This design was run with modified .lib files in place of the original ASAP7 PDK's. Gate delays, capacitances and power were changed (see the excerpt below), so these are not the results of the original ASAP7. The PDK's .lef, .gds and wire RC files are unchanged.

$ cat config.mk
export PLATFORM = asap7
export DESIGN_NAME = gf_power_seq
export DESIGN_NICKNAME = d
export VERILOG_FILES = /design/src/rtl/gf_power_seq.sv
export SDC_FILE = /design/constraint.sdc
export NUM_CORES = 1
export LEC_CHECK = 0
export BUFFER_PORTS_ARGS = -buffer_cell BUFx2_ASAP7_75t_R
export CAP_MARGIN = 40
export CORE_AREA = 2 2 8.6 10.1
export CORNER = TC
export CTS_CLUSTER_DIAMETER = 5
export DETAILED_ROUTE_END_ITERATION = 8
export DIE_AREA = 0 0 10.6 12.1
export GPL_TIMING_DRIVEN = 0
export PLACE_DENSITY = 0.76
export SLEW_MARGIN = 20
export SYNTH_ARGS = -nofsm -noshare
export SYNTH_HDL_FRONTEND = slang
export SYNTH_SLANG_ARGS = --single-unit
export TC_NLDM_LIB_FILES = /design/modified/asap7sc7p5t_AO_RVT_TT_nldm_211120.lib /design/modified/asap7sc7p5t_INVBUF_RVT_TT_nldm_220122.lib /design/modified/asap7sc7p5t_OA_RVT_TT_nldm_211120.lib /design/modified/asap7sc7p5t_SIMPLE_RVT_TT_nldm_211120.lib /design/modified/asap7sc7p5t_SEQ_RVT_TT_nldm_220123.lib
$ cat constraint.sdc
# times in ps, capacitances in fF
create_clock -name clk -period 470 [get_ports clk]
set_clock_uncertainty 15 [all_clocks]
set_input_delay 47 -clock clk [delete_from_list [all_inputs] [get_ports clk]]
set_output_delay 47 -clock clk [all_outputs]
set_load 5 [all_outputs]
$ cat src/rtl/gf_power_seq.sv
// gf_power_seq -- sequential GF(2^N) power map, y = x^e, polynomial basis.
//
// Left-to-right square-and-multiply, one exponent bit per cycle. Operands
// enter on a valid/ready handshake and the result leaves on another; only
// one transaction is in flight at a time.
//
// Ports:
//   clk        system clock, rising edge
//   rst        synchronous, active-high reset
//   in_valid   operand pair valid
//   in_ready   engine idle, can accept an operand pair
//   x_in       base element (N bits)
//   e_in       exponent, unsigned (EXP_W bits)
//   out_valid  result valid, held until out_ready
//   out_ready  downstream accepts result
//   y_out      result x^e (zero while no result is presented)
//   busy       high while computing or holding a result
//
// Build option: GF_POWER_SEQ_EARLY_TERM_EN skips the leading zero bits of
// the exponent, giving max(1, bitlen(e)) cycles of latency instead of
// EXP_W. Results are identical either way.
//
// state | meaning
// IDLE  | waiting for an operand pair, in_ready high
// RUN   | consuming one exponent bit per cycle
// DONE  | result presented on y_out until out_ready

module gf_power_seq #(
   parameter int          N     = 6,
   parameter logic [N:0]  POLY  = 7'b1000011,
   parameter int          EXP_W = 6
) (
   input  logic             clk,
   input  logic             rst,
   input  logic             in_valid,
   output logic             in_ready,
   input  logic [N-1:0]     x_in,
   input  logic [EXP_W-1:0] e_in,
   output logic             out_valid,
   input  logic             out_ready,
   output logic [N-1:0]     y_out,
   output logic             busy
);

   localparam int CNT_W = $clog2(EXP_W + 1);
   localparam logic [N-1:0] ONE = N'(1);

   typedef enum logic [1:0] {IDLE, RUN, DONE} state_t;

   state_t             state_q, state_d;
   logic [N-1:0]       acc_q, acc_d;
   logic [N-1:0]       base_q, base_d;
   logic [EXP_W-1:0]   exp_q, exp_d;
   logic [CNT_W-1:0]   cnt_q, cnt_d;

   // Fold the high-order terms of a 2N-1 bit product back into N bits.
   function automatic logic [N-1:0] gf_reduce(input logic [2*N-2:0] p);
      logic [2*N-2:0] r;
      r = p;
      for (int i = 2*N-2; i >= N; i--) begin
         if (r[i]) r[i -: N+1] = r[i -: N+1] ^ POLY;
      end
      return r[N-1:0];
   endfunction

   // Squaring is linear over GF(2): spread bit i to bit 2i, then reduce.
   function automatic logic [N-1:0] gf_sq(input logic [N-1:0] a);
      logic [2*N-2:0] p;
      p = '0;
      for (int i = 0; i < N; i++) p[2*i] = a[i];
      return gf_reduce(p);
   endfunction

   function automatic logic [N-1:0] gf_mul(input logic [N-1:0] a,
                                           input logic [N-1:0] b);
      logic [2*N-2:0] p;
      p = '0;
      for (int i = 0; i < N; i++) begin
         if (b[i]) p = p ^ ({{(N-1){1'b0}}, a} << i);
      end
      return gf_reduce(p);
   endfunction

   logic [N-1:0] acc_step;
   assign acc_step = gf_mul(gf_sq(acc_q), exp_q[EXP_W-1] ? base_q : ONE);

`ifdef GF_POWER_SEQ_EARLY_TERM_EN
   logic [CNT_W-1:0] e_len;
   always_comb begin
      e_len = '0;
      for (int i = 0; i < EXP_W; i++) begin
         if (e_in[i]) e_len = CNT_W'(i + 1);
      end
   end
`endif

   always_comb begin
      state_d   = state_q;
      acc_d     = acc_q;
      base_d    = base_q;
      exp_d     = exp_q;
      cnt_d     = cnt_q;
      in_ready  = 1'b0;
      out_valid = 1'b0;
      y_out     = '0;
      busy      = 1'b0;
      unique case (state_q)
         IDLE: begin
            in_ready = 1'b1;
            if (in_valid) begin
               base_d  = x_in;
               acc_d   = ONE;
               state_d = RUN;
`ifdef GF_POWER_SEQ_EARLY_TERM_EN
               // e=0 still takes one pass: exp is all zero so acc stays 1.
               exp_d = e_in << (EXP_W - int'(e_len));
               cnt_d = (e_len == '0) ? CNT_W'(1) : e_len;
`else
               exp_d = e_in;
               cnt_d = CNT_W'(EXP_W);
`endif
            end
         end
         RUN: begin
            busy  = 1'b1;
            acc_d = acc_step;
            exp_d = exp_q << 1;
            cnt_d = cnt_q - CNT_W'(1);
            if (cnt_q == CNT_W'(1)) state_d = DONE;
         end
         DONE: begin
            busy      = 1'b1;
            out_valid = 1'b1;
            y_out     = acc_q;
            if (out_ready) state_d = IDLE;
         end
         default: state_d = IDLE;
      endcase
   end

   always_ff @(posedge clk) begin
      if (rst) begin
         state_q <= IDLE;
         acc_q   <= '0;
         base_q  <= '0;
         exp_q   <= '0;
         cnt_q   <= '0;
      end else begin
         state_q <= state_d;
         acc_q   <= acc_d;
         base_q  <= base_d;
         exp_q   <= exp_d;
         cnt_q   <= cnt_d;
      end
   end

endmodule

$ cat asap7_excerpts/config.mk
# Excerpt of asap7/config.mk
# The design's config.mk overrides what is set with ?=.
export DONT_USE_CELLS          = *x1p*_ASAP7* *xp*_ASAP7*
export DONT_USE_CELLS          += SDF* ICG*
export PLACE_DENSITY ?= 0.60
export MIN_ROUTING_LAYER       ?= M2
export MIN_CLK_ROUTING_LAYER   ?= M4
export MAX_ROUTING_LAYER       ?= M7
$ cat asap7_excerpts/tech.lef
# Excerpt of asap7/lef/asap7_tech_1x_201209.lef
LAYER M2
  TYPE ROUTING ;
  DIRECTION HORIZONTAL ;
  WIDTH 0.018 ;
  PITCH 0.045 0.036 ;
END M2
LAYER M3
  TYPE ROUTING ;
  DIRECTION VERTICAL ;
  PITCH 0.036 ;
  WIDTH 0.018 ;
END M3
LAYER M4
  TYPE ROUTING ;
  DIRECTION HORIZONTAL ;
  PITCH 0.048 ;
  WIDTH 0.024 ;
END M4
LAYER M5
  TYPE ROUTING ;
  DIRECTION VERTICAL ;
  PITCH 0.048 ;
  WIDTH 0.024 ;
END M5
LAYER M6
  TYPE ROUTING ;
  DIRECTION HORIZONTAL ;
  PITCH 0.064 ;
  WIDTH 0.032 ;
END M6
LAYER M7
  TYPE ROUTING ;
  DIRECTION VERTICAL ;
  PITCH 0.064 ;
  WIDTH 0.032 ;
  TYPE ROUTING ;
  DIRECTION VERTICAL ;
END M7
# Excerpt of asap7/lef/asap7sc7p5t_28_R_1x_220121a.lef
SITE asap7sc7p5t
  CLASS CORE ;
  SIZE 0.054 BY 0.270 ;
END asap7sc7p5t
$ cat asap7_excerpts/setRC.tcl
# Excerpt of asap7/setRC.tcl
# kohm/um and fF/um, for estimates until the routed wires are extracted.
set_layer_rc -layer M2 -resistance 4.62311E-02 -capacitance 1.84542E-01
set_layer_rc -layer M3 -resistance 3.63251E-02 -capacitance 1.53955E-01
set_layer_rc -layer M4 -resistance 2.03083E-02 -capacitance 1.89434E-01
set_layer_rc -layer M5 -resistance 1.93005E-02 -capacitance 1.71593E-01
set_layer_rc -layer M6 -resistance 1.18619E-02 -capacitance 1.76146E-01
set_layer_rc -layer M7 -resistance 1.25311E-02 -capacitance 1.47030E-01
set_wire_rc -signal -resistance 3.23151E-02 -capacitance 1.73323E-01
set_wire_rc -clock -resistance 5.13971E-02 -capacitance 1.44549E-01
$ cat asap7_excerpts/modified/cells.lib
/* modified .lib: these are not the original PDK's values */
/* Excerpt of the modified library that the flow read. Cells: for some kinds of gate, the type with
   the most instances after synthesis (run 1). Some cells of the worst setup path after layout (run
   1) are included. Some of that path's arcs have their delay table, with only the index points near
   the path's slews and loads. Where several tables fit an arc's edges, the slowest sets its delay;
   tables that set no delay on this path are left out. Further tables are examples, with their first
   few index points only. All files have the units and conditions of the first. Everything else is
   left out. */
/* /design/modified/asap7sc7p5t_AO_RVT_TT_nldm_211120.lib (modified) */
library (asap7sc7p5t_AO_RVT_TT_nldm_211120) {
  delay_model : table_lookup;
  capacitive_load_unit (1,ff);
  leakage_power_unit : "1pW";
  time_unit : "1ps";
  voltage_unit : "1V";
  input_threshold_pct_fall : 50;
  input_threshold_pct_rise : 50;
  nom_voltage : 0.7;
  output_threshold_pct_fall : 50;
  output_threshold_pct_rise : 50;
  slew_lower_threshold_pct_fall : 10;
  slew_lower_threshold_pct_rise : 10;
  slew_upper_threshold_pct_fall : 90;
  slew_upper_threshold_pct_rise : 90;
  lu_table_template (delay_template_7x7_x1) {
    variable_1 : input_net_transition;
    variable_2 : total_output_net_capacitance;
  }
  cell (AO21x1_ASAP7_75t_R) {
    area : 0.08748;
    leakage_power () {
      value : 235.386;
    }
    pin (Y) {
      direction : output;
      function : "(A1 * A2) + (B)";
      timing () {
        related_pin : "A1";
        timing_sense : positive_unate;
        timing_type : combinational;
        cell_rise (delay_template_7x7_x1) {
          index_1 ("5, 10");
          index_2 ("0.72, 1.44, 2.88");
          values ( \
            "11.7799, 14.092, 18.2934", \
            "12.5627, 14.8737, 19.0711" \
          );
        }
      }
    }
    pin (A1) {
      direction : input;
      capacitance : 0.761754;
      rise_capacitance : 0.761754;
      fall_capacitance : 0.750046;
    }
    pin (A2) {
      direction : input;
      capacitance : 0.780927;
      rise_capacitance : 0.780927;
      fall_capacitance : 0.780366;
    }
    pin (B) {
      direction : input;
      capacitance : 0.78191;
      rise_capacitance : 0.773379;
      fall_capacitance : 0.78191;
    }
  }
}
/* /design/modified/asap7sc7p5t_INVBUF_RVT_TT_nldm_220122.lib (modified) */
library (asap7sc7p5t_INVBUF_RVT_TT_nldm_211120) {
  lu_table_template (delay_template_7x7_x1) {
    variable_1 : input_net_transition;
    variable_2 : total_output_net_capacitance;
  }
  cell (BUFx2_ASAP7_75t_R) {
    area : 0.0729;
    leakage_power () {
      value : 237.381;
    }
    pin (Y) {
      direction : output;
      function : "A";
      timing () {
        related_pin : "A";
        timing_sense : positive_unate;
        timing_type : combinational;
        cell_rise (delay_template_7x7_x1) {
          index_1 ("5, 10");
          index_2 ("1.44, 2.88, 5.76");
          values ( \
            "11.9974, 14.3463, 18.579", \
            "13.2567, 15.5563, 19.8666" \
          );
        }
      }
    }
    pin (A) {
      direction : input;
      capacitance : 0.630449;
      rise_capacitance : 0.630449;
      fall_capacitance : 0.630391;
    }
  }
  cell (INVx1_ASAP7_75t_R) {
    area : 0.04374;
    leakage_power () {
      value : 93.6206;
    }
    pin (Y) {
      direction : output;
      function : "!A";
      timing () {
        related_pin : "A";
        timing_sense : negative_unate;
        timing_type : combinational;
        cell_fall (delay_template_7x7_x1) {
          index_1 ("20, 40, 80");
          index_2 ("1.44, 2.88, 5.76");
          values ( \
            "14.7117, 20.2419, 30.4667", \
            "19.6049, 27.0415, 38.5539", \
            "26.0897, 36.5163, 51.8568" \
          );
        }
      }
    }
    pin (A) {
      direction : input;
      capacitance : 0.917493;
      rise_capacitance : 0.917493;
      fall_capacitance : 0.917078;
    }
  }
}
/* /design/modified/asap7sc7p5t_OA_RVT_TT_nldm_211120.lib (modified) */
library (asap7sc7p5t_OA_RVT_TT_nldm_211120) {
  lu_table_template (delay_template_7x7_x1) {
    variable_1 : input_net_transition;
    variable_2 : total_output_net_capacitance;
  }
  cell (OA211x2_ASAP7_75t_R) {
    area : 0.11664;
    leakage_power () {
      value : 315.308;
    }
    pin (Y) {
      direction : output;
      function : "(A1 * B * C) + (A2 * B * C)";
    }
    pin (A1) {
      direction : input;
      capacitance : 0.693091;
      rise_capacitance : 0.686035;
      fall_capacitance : 0.693091;
    }
    pin (A2) {
      direction : input;
      capacitance : 0.734009;
      rise_capacitance : 0.733644;
      fall_capacitance : 0.734009;
    }
    pin (B) {
      direction : input;
      capacitance : 0.559213;
      rise_capacitance : 0.559213;
      fall_capacitance : 0.55032;
    }
    pin (C) {
      direction : input;
      capacitance : 0.574325;
      rise_capacitance : 0.574325;
      fall_capacitance : 0.562116;
    }
  }
  cell (OAI22x1_ASAP7_75t_R) {
    area : 0.1458;
    pin (Y) {
      direction : output;
      function : "(!A1 * !A2) + (!B1 * !B2)";
      timing () {
        related_pin : "B2";
        timing_sense : negative_unate;
        timing_type : combinational;
        when : "(A1 * A2 * !B1)";
        cell_rise (delay_template_7x7_x1) {
          index_1 ("20, 40");
          index_2 ("0.72, 1.44");
          values ( \
            "13.8664, 16.2481", \
            "18.0473, 21.1022" \
          );
        }
      }
    }
    pin (A1) {
      direction : input;
      capacitance : 1.51978;
      rise_capacitance : 1.49699;
      fall_capacitance : 1.51978;
    }
    pin (A2) {
      direction : input;
      capacitance : 1.71564;
      rise_capacitance : 1.71564;
      fall_capacitance : 1.71293;
    }
    pin (B1) {
      direction : input;
      capacitance : 1.38982;
      rise_capacitance : 1.38744;
      fall_capacitance : 1.38982;
    }
    pin (B2) {
      direction : input;
      capacitance : 1.59294;
      rise_capacitance : 1.59294;
      fall_capacitance : 1.57095;
    }
  }
}
/* /design/modified/asap7sc7p5t_SIMPLE_RVT_TT_nldm_211120.lib (modified) */
library (asap7sc7p5t_SIMPLE_RVT_TT_nldm_211120) {
  lu_table_template (delay_template_7x7_x1) {
    variable_1 : input_net_transition;
    variable_2 : total_output_net_capacitance;
  }
  power_lut_template (power_template_7x7_x1) {
    variable_1 : input_transition_time;
    variable_2 : total_output_net_capacitance;
  }
  cell (AND3x1_ASAP7_75t_R) {
    area : 0.08748;
    leakage_power () {
      value : 196.482;
    }
    pin (Y) {
      direction : output;
      function : "(A * B * C)";
      timing () {
        related_pin : "A";
        timing_sense : positive_unate;
        timing_type : combinational;
        cell_rise (delay_template_7x7_x1) {
          index_1 ("5, 10");
          index_2 ("0.72, 1.44");
          values ( \
            "15.3322, 17.9799", \
            "16.2393, 18.9201" \
          );
        }
      }
    }
    pin (A) {
      direction : input;
      capacitance : 0.725399;
      rise_capacitance : 0.724595;
      fall_capacitance : 0.725399;
    }
    pin (B) {
      direction : input;
      capacitance : 0.680208;
      rise_capacitance : 0.680208;
      fall_capacitance : 0.665554;
    }
    pin (C) {
      direction : input;
      capacitance : 0.679317;
      rise_capacitance : 0.679317;
      fall_capacitance : 0.663311;
    }
  }
  cell (NAND2x1_ASAP7_75t_R) {
    area : 0.08748;
    leakage_power () {
      value : 169.698;
    }
    pin (Y) {
      direction : output;
      function : "(!A) + (!B)";
      timing () {
        related_pin : "A";
        timing_sense : negative_unate;
        timing_type : combinational;
        cell_rise (delay_template_7x7_x1) {
          index_1 ("5, 10");
          index_2 ("0.72, 1.44");
          values ( \
            "8.40545, 10.8065", \
            "9.79493, 12.2747" \
          );
        }
      }
    }
    pin (A) {
      direction : input;
      capacitance : 1.02979;
      rise_capacitance : 1.02979;
      fall_capacitance : 0.99213;
    }
    pin (B) {
      direction : input;
      capacitance : 1.02994;
      rise_capacitance : 1.0284;
      fall_capacitance : 1.02994;
    }
  }
  cell (NOR2x1_ASAP7_75t_R) {
    area : 0.08748;
    leakage_power () {
      value : 131.3;
    }
    pin (Y) {
      direction : output;
      function : "(!A * !B)";
      timing () {
        related_pin : "A";
        timing_sense : negative_unate;
        timing_type : combinational;
        cell_rise (delay_template_7x7_x1) {
          index_1 ("5, 10");
          index_2 ("0.72, 1.44, 2.88");
          values ( \
            "8.54645, 11.13, 16.2197", \
            "9.93105, 12.535, 17.6512" \
          );
        }
      }
    }
    pin (A) {
      direction : input;
      capacitance : 1.2517;
      rise_capacitance : 1.20468;
      fall_capacitance : 1.2517;
    }
    pin (B) {
      direction : input;
      capacitance : 1.27147;
      rise_capacitance : 1.27147;
      fall_capacitance : 1.26839;
    }
  }
  cell (OR3x1_ASAP7_75t_R) {
    area : 0.08748;
    leakage_power () {
      value : 137.313;
    }
    pin (Y) {
      direction : output;
      function : "(A) + (B) + (C)";
      internal_power () {
        related_pin : "C";
        rise_power (power_template_7x7_x1) {
          index_1 ("5, 10, 20");
          index_2 ("0.72, 1.44, 2.88");
          values ( \
            "0.131374, 0.13687, 0.141613", \
            "0.12653, 0.131924, 0.137527", \
            "0.121488, 0.125706, 0.130316" \
          );
        }
      }
    }
    pin (A) {
      direction : input;
      capacitance : 0.63883;
      rise_capacitance : 0.63883;
      fall_capacitance : 0.636565;
    }
    pin (B) {
      direction : input;
      capacitance : 0.597307;
      rise_capacitance : 0.585082;
      fall_capacitance : 0.597307;
    }
    pin (C) {
      direction : input;
      capacitance : 0.597616;
      rise_capacitance : 0.584251;
      fall_capacitance : 0.597616;
    }
  }
  cell (OR5x1_ASAP7_75t_R) {
    area : 0.11664;
    pin (Y) {
      direction : output;
      function : "(A) + (B) + (C) + (D) + (E)";
      timing () {
        related_pin : "E";
        timing_sense : positive_unate;
        timing_type : combinational;
        cell_fall (delay_template_7x7_x1) {
          index_1 ("5, 10, 20");
          index_2 ("0.72, 1.44");
          values ( \
            "48.1539, 52.9849", \
            "49.3219, 54.1141", \
            "51.3197, 56.1174" \
          );
        }
      }
    }
    pin (A) {
      direction : input;
      capacitance : 0.557994;
      rise_capacitance : 0.557994;
      fall_capacitance : 0.556521;
    }
    pin (B) {
      direction : input;
      capacitance : 0.50724;
      rise_capacitance : 0.494808;
      fall_capacitance : 0.50724;
    }
    pin (C) {
      direction : input;
      capacitance : 0.505446;
      rise_capacitance : 0.492658;
      fall_capacitance : 0.505446;
    }
    pin (D) {
      direction : input;
      capacitance : 0.506127;
      rise_capacitance : 0.493604;
      fall_capacitance : 0.506127;
    }
    pin (E) {
      direction : input;
      capacitance : 0.54642;
      rise_capacitance : 0.53299;
      fall_capacitance : 0.54642;
    }
  }
  cell (XNOR2x2_ASAP7_75t_R) {
    area : 0.16038;
    leakage_power () {
      value : 298.037;
    }
    pin (Y) {
      direction : output;
      function : "(A * B) + (!A * !B)";
      internal_power () {
        related_pin : "B";
        when : "!A";
        rise_power (power_template_7x7_x1) {
          index_1 ("5, 10, 20");
          index_2 ("1.44, 2.88");
          values ( \
            "0.74433, 0.756244", \
            "0.738313, 0.749732", \
            "0.729451, 0.740871" \
          );
        }
      }
    }
    pin (A) {
      direction : input;
      capacitance : 0.982382;
      rise_capacitance : 0.978077;
      fall_capacitance : 0.982382;
    }
    pin (B) {
      direction : input;
      capacitance : 0.949751;
      rise_capacitance : 0.949751;
      fall_capacitance : 0.844128;
    }
  }
  cell (XOR2x2_ASAP7_75t_R) {
    area : 0.16038;
    pin (Y) {
      direction : output;
      function : "(A * !B) + (!A * B)";
      timing () {
        related_pin : "B";
        timing_sense : positive_unate;
        timing_type : combinational;
        when : "!A";
        cell_fall (delay_template_7x7_x1) {
          index_1 ("10, 20, 40");
          index_2 ("1.44, 2.88");
          values ( \
            "31.7986, 35.9576", \
            "34.8459, 39.0083", \
            "40.4805, 44.6565" \
          );
        }
      }
    }
    pin (A) {
      direction : input;
      capacitance : 0.930045;
      rise_capacitance : 0.847538;
      fall_capacitance : 0.930045;
    }
    pin (B) {
      direction : input;
      capacitance : 0.981751;
      rise_capacitance : 0.981751;
      fall_capacitance : 0.97398;
    }
  }
}
/* /design/modified/asap7sc7p5t_SEQ_RVT_TT_nldm_220123.lib (modified) */
library (asap7sc7p5t_SEQ_RVT_TT_nldm_220123) {
  lu_table_template (delay_template_7x7) {
    variable_1 : input_net_transition;
    variable_2 : total_output_net_capacitance;
  }
  power_lut_template (passive_power_template_7x1) {
    variable_1 : input_transition_time;
  }
  cell (DFFHQNx1_ASAP7_75t_R) {
    area : 0.2916;
    leakage_power () {
      value : 452.582;
    }
    pin (QN) {
      direction : output;
      function : "IQN";
      timing () {
        related_pin : "CLK";
        timing_sense : non_unate;
        timing_type : rising_edge;
        cell_rise (delay_template_7x7) {
          index_1 ("20, 40");
          index_2 ("5.76, 11.52");
          values ( \
            "73.3139, 95.5303", \
            "78.394, 100.623" \
          );
        }
      }
    }
    pin (CLK) {
      direction : input;
      capacitance : 0.560188;
      rise_capacitance : 0.559871;
      fall_capacitance : 0.560188;
      internal_power () {
        when : "(!D * !QN)";
        fall_power (passive_power_template_7x1) {
          index_1 ("5, 10");
          values ( \
            "0.723035, 0.71871" \
          );
        }
      }
    }
    pin (D) {
      direction : input;
      capacitance : 0.65941;
      rise_capacitance : 0.65941;
      fall_capacitance : 0.655733;
    }
    ff (IQN,IQNN) {
      clocked_on : "CLK";
      next_state : "!D";
    }
  }
}
Results with the modified .lib:
The excerpt's cells in the synthesized netlist (run 1)
Instances and area: DFFHQNx1 (count 23, total area 6.707 um^2); INVx1 (count 23, total area 1.006 um^2); OR3x1 (count 18, total area 1.575 um^2); NOR2x1 (count 17, total area 1.487 um^2); XNOR2x2 (count 16, total area 2.566 um^2); BUFx2 (count 16, total area 1.166 um^2); OA211x2 (count 12, total area 1.400 um^2); OAI22x1 (count 10, total area 1.458 um^2); AO21x1 (count 10, total area 0.875 um^2); NAND2x1 (count 10, total area 0.875 um^2); AND3x1 (count 8, total area 0.700 um^2); XOR2x2 (count 4, total area 0.642 um^2); OR5x1 (count 1, total area 0.117 um^2); types not in the excerpt (12) (count 57, total area 7.042 um^2); all cells (count 225, total area 27.615 um^2).

Slew, load and delay along the final worst setup path (run 1)
Loads are pin plus wire capacitance. Wire resistance can move a delay away from a plain table lookup.

Path kind: reg-to-reg. Clock arrival at the launching flip-flop: 35.2 ps.

Arc by arc: DFFHQNx1 (timing arc CLK to QN, edges rise to rise, wire delay to the input 0.0 ps, input slew 32.4 ps, fanout 7, load capacitance 5.90 fF, cell delay 76.7 ps); INVx1 (timing arc A to Y, edges rise to fall, wire delay to the input 0.6 ps, input slew 59.8 ps, fanout 6, load capacitance 5.66 fF, cell delay 44.4 ps); OA21x2 (timing arc B to Y, edges fall to fall, wire delay to the input 0.4 ps, input slew 55.8 ps, fanout 2, load capacitance 2.10 fF, cell delay 27.1 ps); OR5x1 (timing arc E to Y, edges fall to fall, wire delay to the input 0.1 ps, input slew 11.6 ps, fanout 1, load capacitance 0.76 fF, cell delay 49.9 ps); OA211x2 (timing arc C to Y, edges fall to fall, wire delay to the input 0.1 ps, input slew 17.8 ps, fanout 1, load capacitance 1.00 fF, cell delay 32.9 ps); XOR2x2 (timing arc B to Y, edges fall to fall, wire delay to the input 0.0 ps, input slew 11.3 ps, fanout 1, load capacitance 1.60 fF, cell delay 32.6 ps); XNOR2x1 (timing arc B to Y, edges fall to fall, wire delay to the input 0.1 ps, input slew 14.3 ps, fanout 1, load capacitance 2.15 fF, cell delay 29.0 ps); OAI22x1 (timing arc B2 to Y, edges fall to rise, wire delay to the input 0.4 ps, input slew 24.7 ps, fanout 1, load capacitance 0.74 fF, cell delay 14.9 ps).

Arrival: 344.6 ps. Required time: 478.7 ps. Path slack: 134.1 ps.

Results with the modified .lib:
==> flow_metrics.tcl, run 1 <==
set metrics [dict create \
    syn_area_per_cell_um2 0.123 \
    area_growth_pct 13.3 \
    worst_slack_ps 134 \
    min_from "out_ready" \
    setup_viol 0 \
    h-tree-depth 1 \
    place_inst 306 \
    wl_um 537 \
    syn_area_um2 27.6 \
    drc_errors 0 \
    synth_top_area_share_pct 24.3 \
    clkTransAtPathRegs_ps 32 \
    grt_max_degree 13 \
    crit_path_start_kind "flip-flop" \
    tightest_slew_ps 102 \
    grt_setup_unrepaired "no" \
    cts_hold_buf 0 \
    gp_congestion 0.532 \
    fin_util_pct 61.1 \
    critPathKind "reg -> reg" \
    period_share_pct 71.5 \
    first_global_vias 1925 \
    cp_max_fo 7 \
    ff2ff_path_depth 7 \
    pwr_density_cell_nw_per_um2 5470 \
    vias 2044 \
    path_cells "INVx1 > OA21x2 > OR5x1 > OA211x2 > XOR2x2 > XNOR2x1 > OAI22x1" \
    cpPeakStageDelay_ps 77 \
    drtPass1Iterations 3 \
    numCtsBuffers 3 \
    drt-wirelength-per-cell_um 1.73 \
    drive_gt1_share_pct 37.7 \
    die_area_um2 128 \
    maxSlewHeadroom_pct 68.2 \
    drv_cap 0 \
    min_path_cells 3 \
    grtUsageTotal_pct 5.16 \
    maxSlewViolCount 0 \
    ys_top_cells_by_area "DFFHQNx1 24%, XNOR2x2 9.3%, XNOR2x1 6.3%" \
    cp.arrival_ps 345 \
    worstPathRequired_ps 479 \
    hold_viol 0 \
    yosys_warnings 1 \
    finalSetupTns_ps 0 \
    io_buffer_count 23 \
    nets 269 \
    rrSetupSlack_ps 134 \
    fmax_mhz 2980 \
    ant_nets 0 \
    crit_family "flip-flops" \
    via_per_inst 6.59 \
    synth-main-ff-cell "DFFHQNx1" \
    die_h_um 12.1 \
    synthCells 225 \
    worst-path-buf-inv 1 \
    r2r-end "acc_q[1]" \
    status "completed" \
    place_area_um2 31.0 \
    fin_crit_ps 336 \
    cts.sinks 23 \
    hold-worst-slack_ps 5.90 \
    reg2reg_from "exp_q[5]" \
    ys_seq_elements 23 \
    core_area_um2 51.2 \
    grt_pass1_wl_um 885 \
    clk-insertion-delay-late_ps 36 \
    antenna-diode-count 0 \
    place_hpwl_um 430 \
    min_path_type "in -> reg" \
    ys_async_sr_fraction_pct 0 \
    endpoint_kind "flip-flop" \
    fp-row-count 29 \
    gr-total-overflow 0 \
    ys_seq_area_share_pct 24.3 \
    synth_top_area_cell "DFFHQNx1" \
    initialDrtViolationCount 40 \
    synthTopCellsByCount "23 x DFFHQNx1, 23 x INVx1, 18 x OR3x1" \
    p_leak_nw 48.0 \
    whs_endpoint "state_q[1]" \
    ioPinCount 25 \
    syn_nets 241 \
    cts_post_setup_buffers_inserted 0 \
    dieWidth_um 10.6 \
    cts_tree "built" \
    clockBufferDepth 2 \
    cts.repair.resized 0 \
    nFillCells 299 \
    final_area_um2 31.3 \
    layoutNonFillerInstCount 310 \
    pre_cts_ws_ps 135 \
    crit_slowest_cell "DFFHQNx1" \
    cts-root-buf "BUFx2" \
    yosysUniqueCellTypes 25 \
    totalPowerFinal_uw 171 \
    ir_worst_vdd_mv 1.34 \
    start_util_pct 54.0 \
]
logic make-up after synthesis:
kind of cell,Yosys count,synth area share (%)
AOI/OAI and AO/OA,62,26.7
xor gates and xnor gates,30,18.0
buffers and inverters,43,9.56
DFF,23,24.3
and+or+nand+nor,67,21.5
flip-flops by register name, summed over array words and instances (netlist names):
| register | cells |
|---|---|
| acc_q | 6 |
| state_q | 2 |
| base_q | 6 |
| cnt_q | 3 |
| exp_q | 6 |
cell type report:
type	count	area (µm²)	share of cell area (%)
multi-input cells	159	18.3	58.4
flip-flops and latches	23	6.71	21.4
well taps	58	1.69	5.41
repair buffers	23	1.68	5.36
plain buffers	20	1.63	5.22
inverters	23	1.01	3.22
clock buffers	4	0.292	0.932
worst register-to-register path, stage by stage (launching register included):
cell	delay (ps)
DFFHQNx1	77
INVx1	45
OA21x2	28
OR5x1	50
OA211x2	33
XOR2x2	33
XNOR2x1	29
OAI22x1	15
report_power, final:
group / switching (mW) / total (mW) / leakage, nW / internal (mW)
clock network: 0.0206 / 0.0321 / 0.475 / 0.0115
registers: 0.00418 / 0.0841 / 10.2 / 0.0799
logic: 0.0297 / 0.0548 / 37.3 / 0.0251
total: 0.0545 / 0.171 / 48.0 / 0.117
cells in the final DEF (no fill, tap or decap), drive strengths merged:
cell type and count:
AND2 4, AND3 8, AO21 10, AO221 5, AO32 2, AOI21 9
AOI221 1, BUF 47, DFFHQN 23, INV 23, NAND2 10, NOR2 17
OA21 6, OA211 12, OAI21 7, OAI22 10, OR2 6, OR3 18
OR4 3, OR5 1, XNOR2 26, XOR2 4
routing by layer:
| metal | routed length (µm) | track usage [%] | vias to the layer above |
|---|---|---|---|
| M1 | - | - | 804 |
| M3 | 298 | 12.0 | 86 |
| M4 | 36 | 1.49 | 24 |
| M7 | 0 | 0 | - |
| M6 | 0 | 0 | 0 |
| M5 | 22 | 1.39 | 0 |
| M2 | 180 | 9.76 | 1130 |
worst max-delay path by stage:
stage,startpoint,end,slack [ps],cells past startpoint
finish,exp_q[5],acc_q[1],134,7
global route,exp_q[5],acc_q[1],125,7
CTS,exp_q[5],acc_q[1],134,7
detailed placement,exp_q[5],acc_q[1],135,7
global placement,exp_q[5],acc_q[1],136,7
floorplan,exp_q[5],acc_q[1],153,7
No activity file was read; power rests on OpenSTA's default activity.
==> run 2: changes to the inputs <==
Settings changed: ABC_AREA from default to 1, CORE_AREA 2 2 8.6 10.1 to 2 2 9.3 10.9, DIE_AREA 0 0 10.6 12.1 to 0 0 11.3 12.9, PLACE_DENSITY 0.76 to 0.75.
Clock period 470 ps to 350 ps, I/O delays scaled along.
Results with the modified .lib:
==> run 2 against run 1 <==
Against the previous run:
- sequential share of layout area is 3.7 points lower
- core utilization is 0.52 points lower
- highest routed layer unchanged
- critical endpoint is now acc_q[0]
- count of clock-buffer cells in the layout stayed put
- critical path type unchanged
- non-clock buffer count is 4 lower
- register-to-register slack worse by 82 ps
- fmax is 13% higher
- combinational power is 4.7% higher
- global-route usage is 0.14 points higher
==> flow_metrics.tcl, run 2 <==
set metrics [dict create \
    min_path_type "in -> reg" \
    cp.arrival_ps 311 \
    clkTransAtPathRegs_ps 30 \
    ir_worst_vdd_mv 1.54 \
    tightest_slew_ps 119 \
    initialDrtViolationCount 50 \
    worst-path-buf-inv 1 \
    power_frac_clock_pct 19.7 \
    crit_slowest_cell "DFFHQNx1" \
    antenna-diode-count 0 \
    synth_top_area_share_pct 20.0 \
    wl_um 613 \
    gr-total-overflow 0 \
    ys_seq_area_share_pct 20.0 \
    ioPinCount 25 \
    io_buffer_count 24 \
    numCtsBuffers 3 \
    pre_cts_ws_ps 50.5 \
    cp_max_fo 5 \
    path_cells "INVx4 > NAND2x2 > NAND2x2 > NAND2x1 > NAND2x1 > NAND2x2 > AND3x4 > NOR2x2 > XOR2x1 > AOI21x1" \
    fp-row-count 32 \
    pwr_density_cell_nw_per_um2 5560 \
    clockBufferDepth 2 \
    combPwrFrac_pct 27.2 \
    synth.most_common_cell "NAND2x1" \
    drive_gt1_share_pct 35.4 \
    hold_viol 0 \
    grt_max_degree 13 \
    drv_cap 0 \
    syn_nets 300 \
    nFillCells 359 \
    worstPathRequired_ps 362 \
    period_share_pct 85.2 \
    start_util_pct 53.5 \
    seqPwrFrac_pct 53.1 \
    final_common_cell "NAND2x1" \
    nets 336 \
    core_area_um2 62.5 \
    maxSlewHeadroom_pct 62.7 \
    fin_crit_ps 298 \
    synthCells 284 \
    grt_setup_unrepaired "no" \
    setup_viol 0 \
    status "completed" \
    cpPeakStageDelay_ps 91 \
    syn_area_per_cell_um2 0.118 \
    place_hpwl_um 519 \
    area_growth_pct 13.2 \
    maxSlewViolCount 0 \
    clk-insertion-delay-late_ps 36 \
    multi_input_area_um2 24.2 \
    ys_top_cells_by_area "DFFHQNx1 20%, NAND2x1 15%, AO21x1 7.8%" \
    final_cell_mix "56 x NAND2x1, 37 x BUFx2, 30 x AO21x1" \
    seq_area_um2 6.71 \
    gp_congestion 0.545 \
    drtPass1Iterations 4 \
    vias 2365 \
    p_sw_uw 62.4 \
    synth-main-ff-cell "DFFHQNx1" \
    drt-wirelength-per-cell_um 1.60 \
    grtUsageTotal_pct 5.31 \
    via_per_inst 6.17 \
    cts.sinks 23 \
    p_leak_nw 66.6 \
    drc_errors 0 \
    cpMostUsedCell "NAND2x2" \
    die_h_um 12.9 \
    critPathKind "reg -> reg" \
    fmax_mhz 3350 \
    ys_async_sr_fraction_pct 0 \
    first_global_vias 2343 \
    cts_hold_buf 7 \
    synth_top_area_cell "DFFHQNx1" \
    cts_post_setup_buffers_inserted 0 \
    crit_path_start_kind "flip-flop" \
    syn_area_um2 33.5 \
    ant_nets 0 \
    finalSetupTns_ps 0 \
    worst_slack_ps 51.7 \
    totalPowerFinal_uw 211 \
    intPower_uw 148 \
    switching_share_pct 29.6 \
    yosys_warnings 1 \
    cts.repair.resized 0 \
    dieWidth_um 11.3 \
    endpoint_kind "flip-flop" \
    crit_family "simple AND/OR/NAND/NOR gates" \
    synthTopCellsByCount "56 x NAND2x1, 30 x AO21x1, 24 x AND2x2, 24 x INVx1, 23 x DFFHQNx1" \
    yosysUniqueCellTypes 32 \
    grt_pass1_wl_um 1020 \
    biggestRegsByFlops "acc_q (6), base_q (6), exp_q (6)" \
    die_area_um2 146 \
    h-tree-depth 1 \
    ys_seq_elements 23 \
    cts_tree "built" \
    cts-root-buf "BUFx2" \
]
## run 2: cell count changes in the layout (fill, tap and decap cells not counted), sizes merged, moves of 14 or more
cell | previous run | this run
AND2 | 4 | 24
AO21 | 10 | 30
NAND2 | 10 | 67
NAND3 | 0 | 14
OR3 | 18 | 1
XNOR2 | 26 | 3
## run 2: logic make-up after synthesis
logic type	synth area share, %
xor+xnor	6.93
simple gates	41.9
flops	20.0
compound gates	23.6
buf+inv	7.58
## run 2: final timing paths
kind                            startpoint          to  cells past startpoint  slack [ps]
worst min-delay path             out_ready  state_q[1]                      3           3
worst max-delay path              acc_q[5]    acc_q[0]                     10          52
worst max register to register    acc_q[5]    acc_q[0]                     10          52
worst min register to register    acc_q[0]    acc_q[0]                      2          49
## run 2: tightest hold or removal path, stage by stage
cell and delay (ps):
BUFx2 9, OR3x1 18, AOI21x1 7
## run 2: routing by layer
metal  track usage [%]  up-vias  routed length, µm
M1                   -     1001                  -
M2                9.92     1256                213
M3                12.5       92                334
M4                1.54       16                 45
M5                1.36        0                 19
M6                   0        0                  0
M7                   0        -                  0
## run 2: final cells by class
cell class / instances / area share (%)
sequential: 23 / 17.7
buffer: 8 / 2.85
multi-input combinational: 224 / 63.9
inverter: 29 / 3.85
timing repair buffer: 31 / 5.96
tap: 64 / 4.92
clock buffer: 4 / 0.770
## run 2: metrics by stage
stage / cell area, µm² / hold WS [ps] / cells / utilization, %
6_report: 37.9 / 3.39 / 383 / 60.6
5_1_grt: 37.9 / 0.338 / 383 / 60.6
4_1_cts: 37.9 / 2.63 / 383 / 60.6
3_5_place_dp: 37.1 / 39.7 / 372 / 59.3
3_3_place_gp: 37.1 / 39.5 / 372 / 59.3
2_1_floorplan: 33.5 / 24.5 / 284 / -
## run 2: power by group through the flow
stage | Clock, mW | Combinational [mW] | Sequential [mW]
after detailed placement | 0 | 0.0557 | 0.116
after CTS | 0.0416 | 0.0575 | 0.112
after global routing | 0.0441 | 0.0596 | 0.112
final | 0.0416 | 0.0574 | 0.112
after global placement | 0 | 0.0554 | 0.116
after floorplan | 0 | 0.0467 | 0.116
==> run 3: changes to the inputs <==
Settings changed: CTS_BUF_LIST from default to BUFx4_ASAP7_75t_R BUFx8_ASAP7_75t_R BUFx16f_ASAP7_75t_R.
Results with the modified .lib:
==> run 3 against run 2 <==
Against the previous run:
- first-iteration DRC count up 12%
- setup slack better by 2.7 ps
- via count up 0.80%
- final area up 0.31%
- register-to-register slack better by 3 ps
- sequential power about the same
- global-route usage unchanged
- flip-flop and latch count unchanged
- core utilization up 0.19 points
- fmax up 0.92%
- routed wire length down 0.16%
- critical path type unchanged
- total power up 5.7%
==> flow_metrics.tcl, run 3 (synthesis gave the netlist of run 2 again) <==
set metrics [dict create \
    pwr_density_cell_nw_per_um2 5870 \
    crit_path_start_kind "flip-flop" \
    io_buffer_count 24 \
    seq_area_um2 6.71 \
    fmax_mhz 3380 \
    fin_crit_ps 296 \
    reg2reg_from "acc_q[5]" \
    cts-root-buf "BUFx4" \
    ir_worst_vdd_mv 1.72 \
    drtPass1Iterations 4 \
    pre_cts_ws_ps 50.5 \
    endpoint_kind "flip-flop" \
    drt-wirelength-per-cell_um 1.60 \
    drv_cap 0 \
    clk-insertion-delay-late_ps 38 \
    wl_m4_um 46 \
    whs_endpoint "state_q[1]" \
    status "completed" \
    worstPathRequired_ps 364 \
    maxSlewHeadroom_pct 62.6 \
    cp_max_fo 5 \
    cts_tree "built" \
    r2r-end "acc_q[0]" \
    tightest_slew_ps 120 \
    via_per_inst 6.22 \
    place_inst 372 \
    place_hpwl_um 519 \
    drc_errors 0 \
    clkTransAtPathRegs_ps 19 \
    biggestRegsByFlops "acc_q (6), base_q (6), exp_q (6)" \
    nFillCells 357 \
    ioPinCount 25 \
    gr-total-overflow 0 \
    critPathKind "reg -> reg" \
    rrSetupSlack_ps 54 \
    final_cell_mix "56 x NAND2x1, 33 x BUFx2, 30 x AO21x1" \
    cts.sinks 23 \
    ant_nets 0 \
    worst_slack_ps 54.5 \
    cp.arrival_ps 309 \
    clockBufferDepth 2 \
    place_area_um2 37.1 \
    p_leak_nw 66.9 \
    m2Wirelength_um 211 \
    grt_pass1_wl_um 1020 \
    fp-row-count 32 \
    crit_path_start "acc_q[5]" \
    crit_slowest_cell "DFFHQNx1" \
    cts_hold_buf 7 \
    m3RoutedLength_um 334 \
    gp_congestion 0.545 \
    dieWidth_um 11.3 \
    wl_um 612 \
    ff2ff_path_depth 10 \
    drive_gt1_share_pct 35.4 \
    min_path_cells 3 \
    cpPeakStageDelay_ps 87 \
    hold_viol 0 \
    period_share_pct 84.4 \
    cpMostUsedCell "NAND2x2" \
    multi_input_area_um2 24.2 \
    path_cells "INVx4 > NAND2x2 > NAND2x2 > NAND2x1 > NAND2x1 > NAND2x2 > AND3x4 > NOR2x2 > XOR2x1 > AOI21x1" \
    final_area_um2 38.0 \
    min_path_type "in -> reg" \
    start_util_pct 53.5 \
    layoutNonFillerInstCount 383 \
    h-tree-depth 1 \
    vias 2384 \
    area_growth_pct 13.5 \
    maxSlewViolCount 0 \
    first_global_vias 2344 \
    grt_max_degree 13 \
    initialDrtViolationCount 56 \
    nets 336 \
    die_area_um2 146 \
    setup_viol 0 \
    antenna-diode-count 0 \
    min_from "out_ready" \
    cts.repair.resized 0 \
    final_common_cell "NAND2x1" \
    numCtsBuffers 3 \
    die_h_um 12.9 \
    grt_setup_unrepaired "no" \
    finalSetupTns_ps 0 \
    cts_post_setup_buffers_inserted 0 \
    grtUsageTotal_pct 5.31 \
    core_area_um2 62.5 \
    fin_util_pct 60.8 \
]
==> run 3: changes by cell type in the layout (fill, tap and decap cells not counted) <==
| cell | change |
|---|---|
| BUFx2 | -4 |
| BUFx4 | +4 |
==> run 3: how the worst max path moves through the flow <==
stage / endpoint / cells after the start
after floorplan: acc_q[0] / 10
after global placement: acc_q[0] / 10
after detailed placement: acc_q[0] / 10
after CTS: acc_q[0] / 10
after global routing: acc_q[0] / 10
final: acc_q[0] / 10
==> run 3: cell type report <==
class / instances / share of cell area, %
well taps: 64 / 4.91
flip-flops and latches: 23 / 17.6
repair buffers: 31 / 5.95
inverters: 29 / 3.84
clock buffers: 4 / 1.07
plain buffers: 8 / 2.84
multi-input cells: 224 / 63.8
==> run 3: per-layer routing <==
layer	vias up	share of wire, %	GRT usage, %
M3	101	55	12.5
M7	-	0	0
M4	15	7.5	1.45
M5	0	3.3	1.44
M1	1001	-	-
M6	0	0	0
M2	1267	34	9.92
==> run 3: worst max-delay path: cells and delay by family (launching register included) <==
family	cells	cell delay [ps]
buffers and inverters	1	24
flip-flops	1	87
AND/OR/NAND/NOR	7	113
XOR/XNOR	1	33
AO/OA/AOI/OAI	1	10
==> run 3: where the power goes <==
part           internal, mW  switching (mW)  total, mW  leakage, nW
registers             0.106         0.00615      0.112         10.2
logic                0.0272          0.0301     0.0574         55.9
clock network        0.0272          0.0259     0.0531        0.831
total                 0.161          0.0621      0.223         66.9
==> run 3: stage by stage <==
stage / hold WS (ps) / power [mW]
floorplan: 24.5 / 0.162
global placement: 39.5 / 0.171
detailed placement: 39.7 / 0.172
CTS: 3.44 / 0.223
global route: 2.39 / 0.228
finish: 4.15 / 0.223
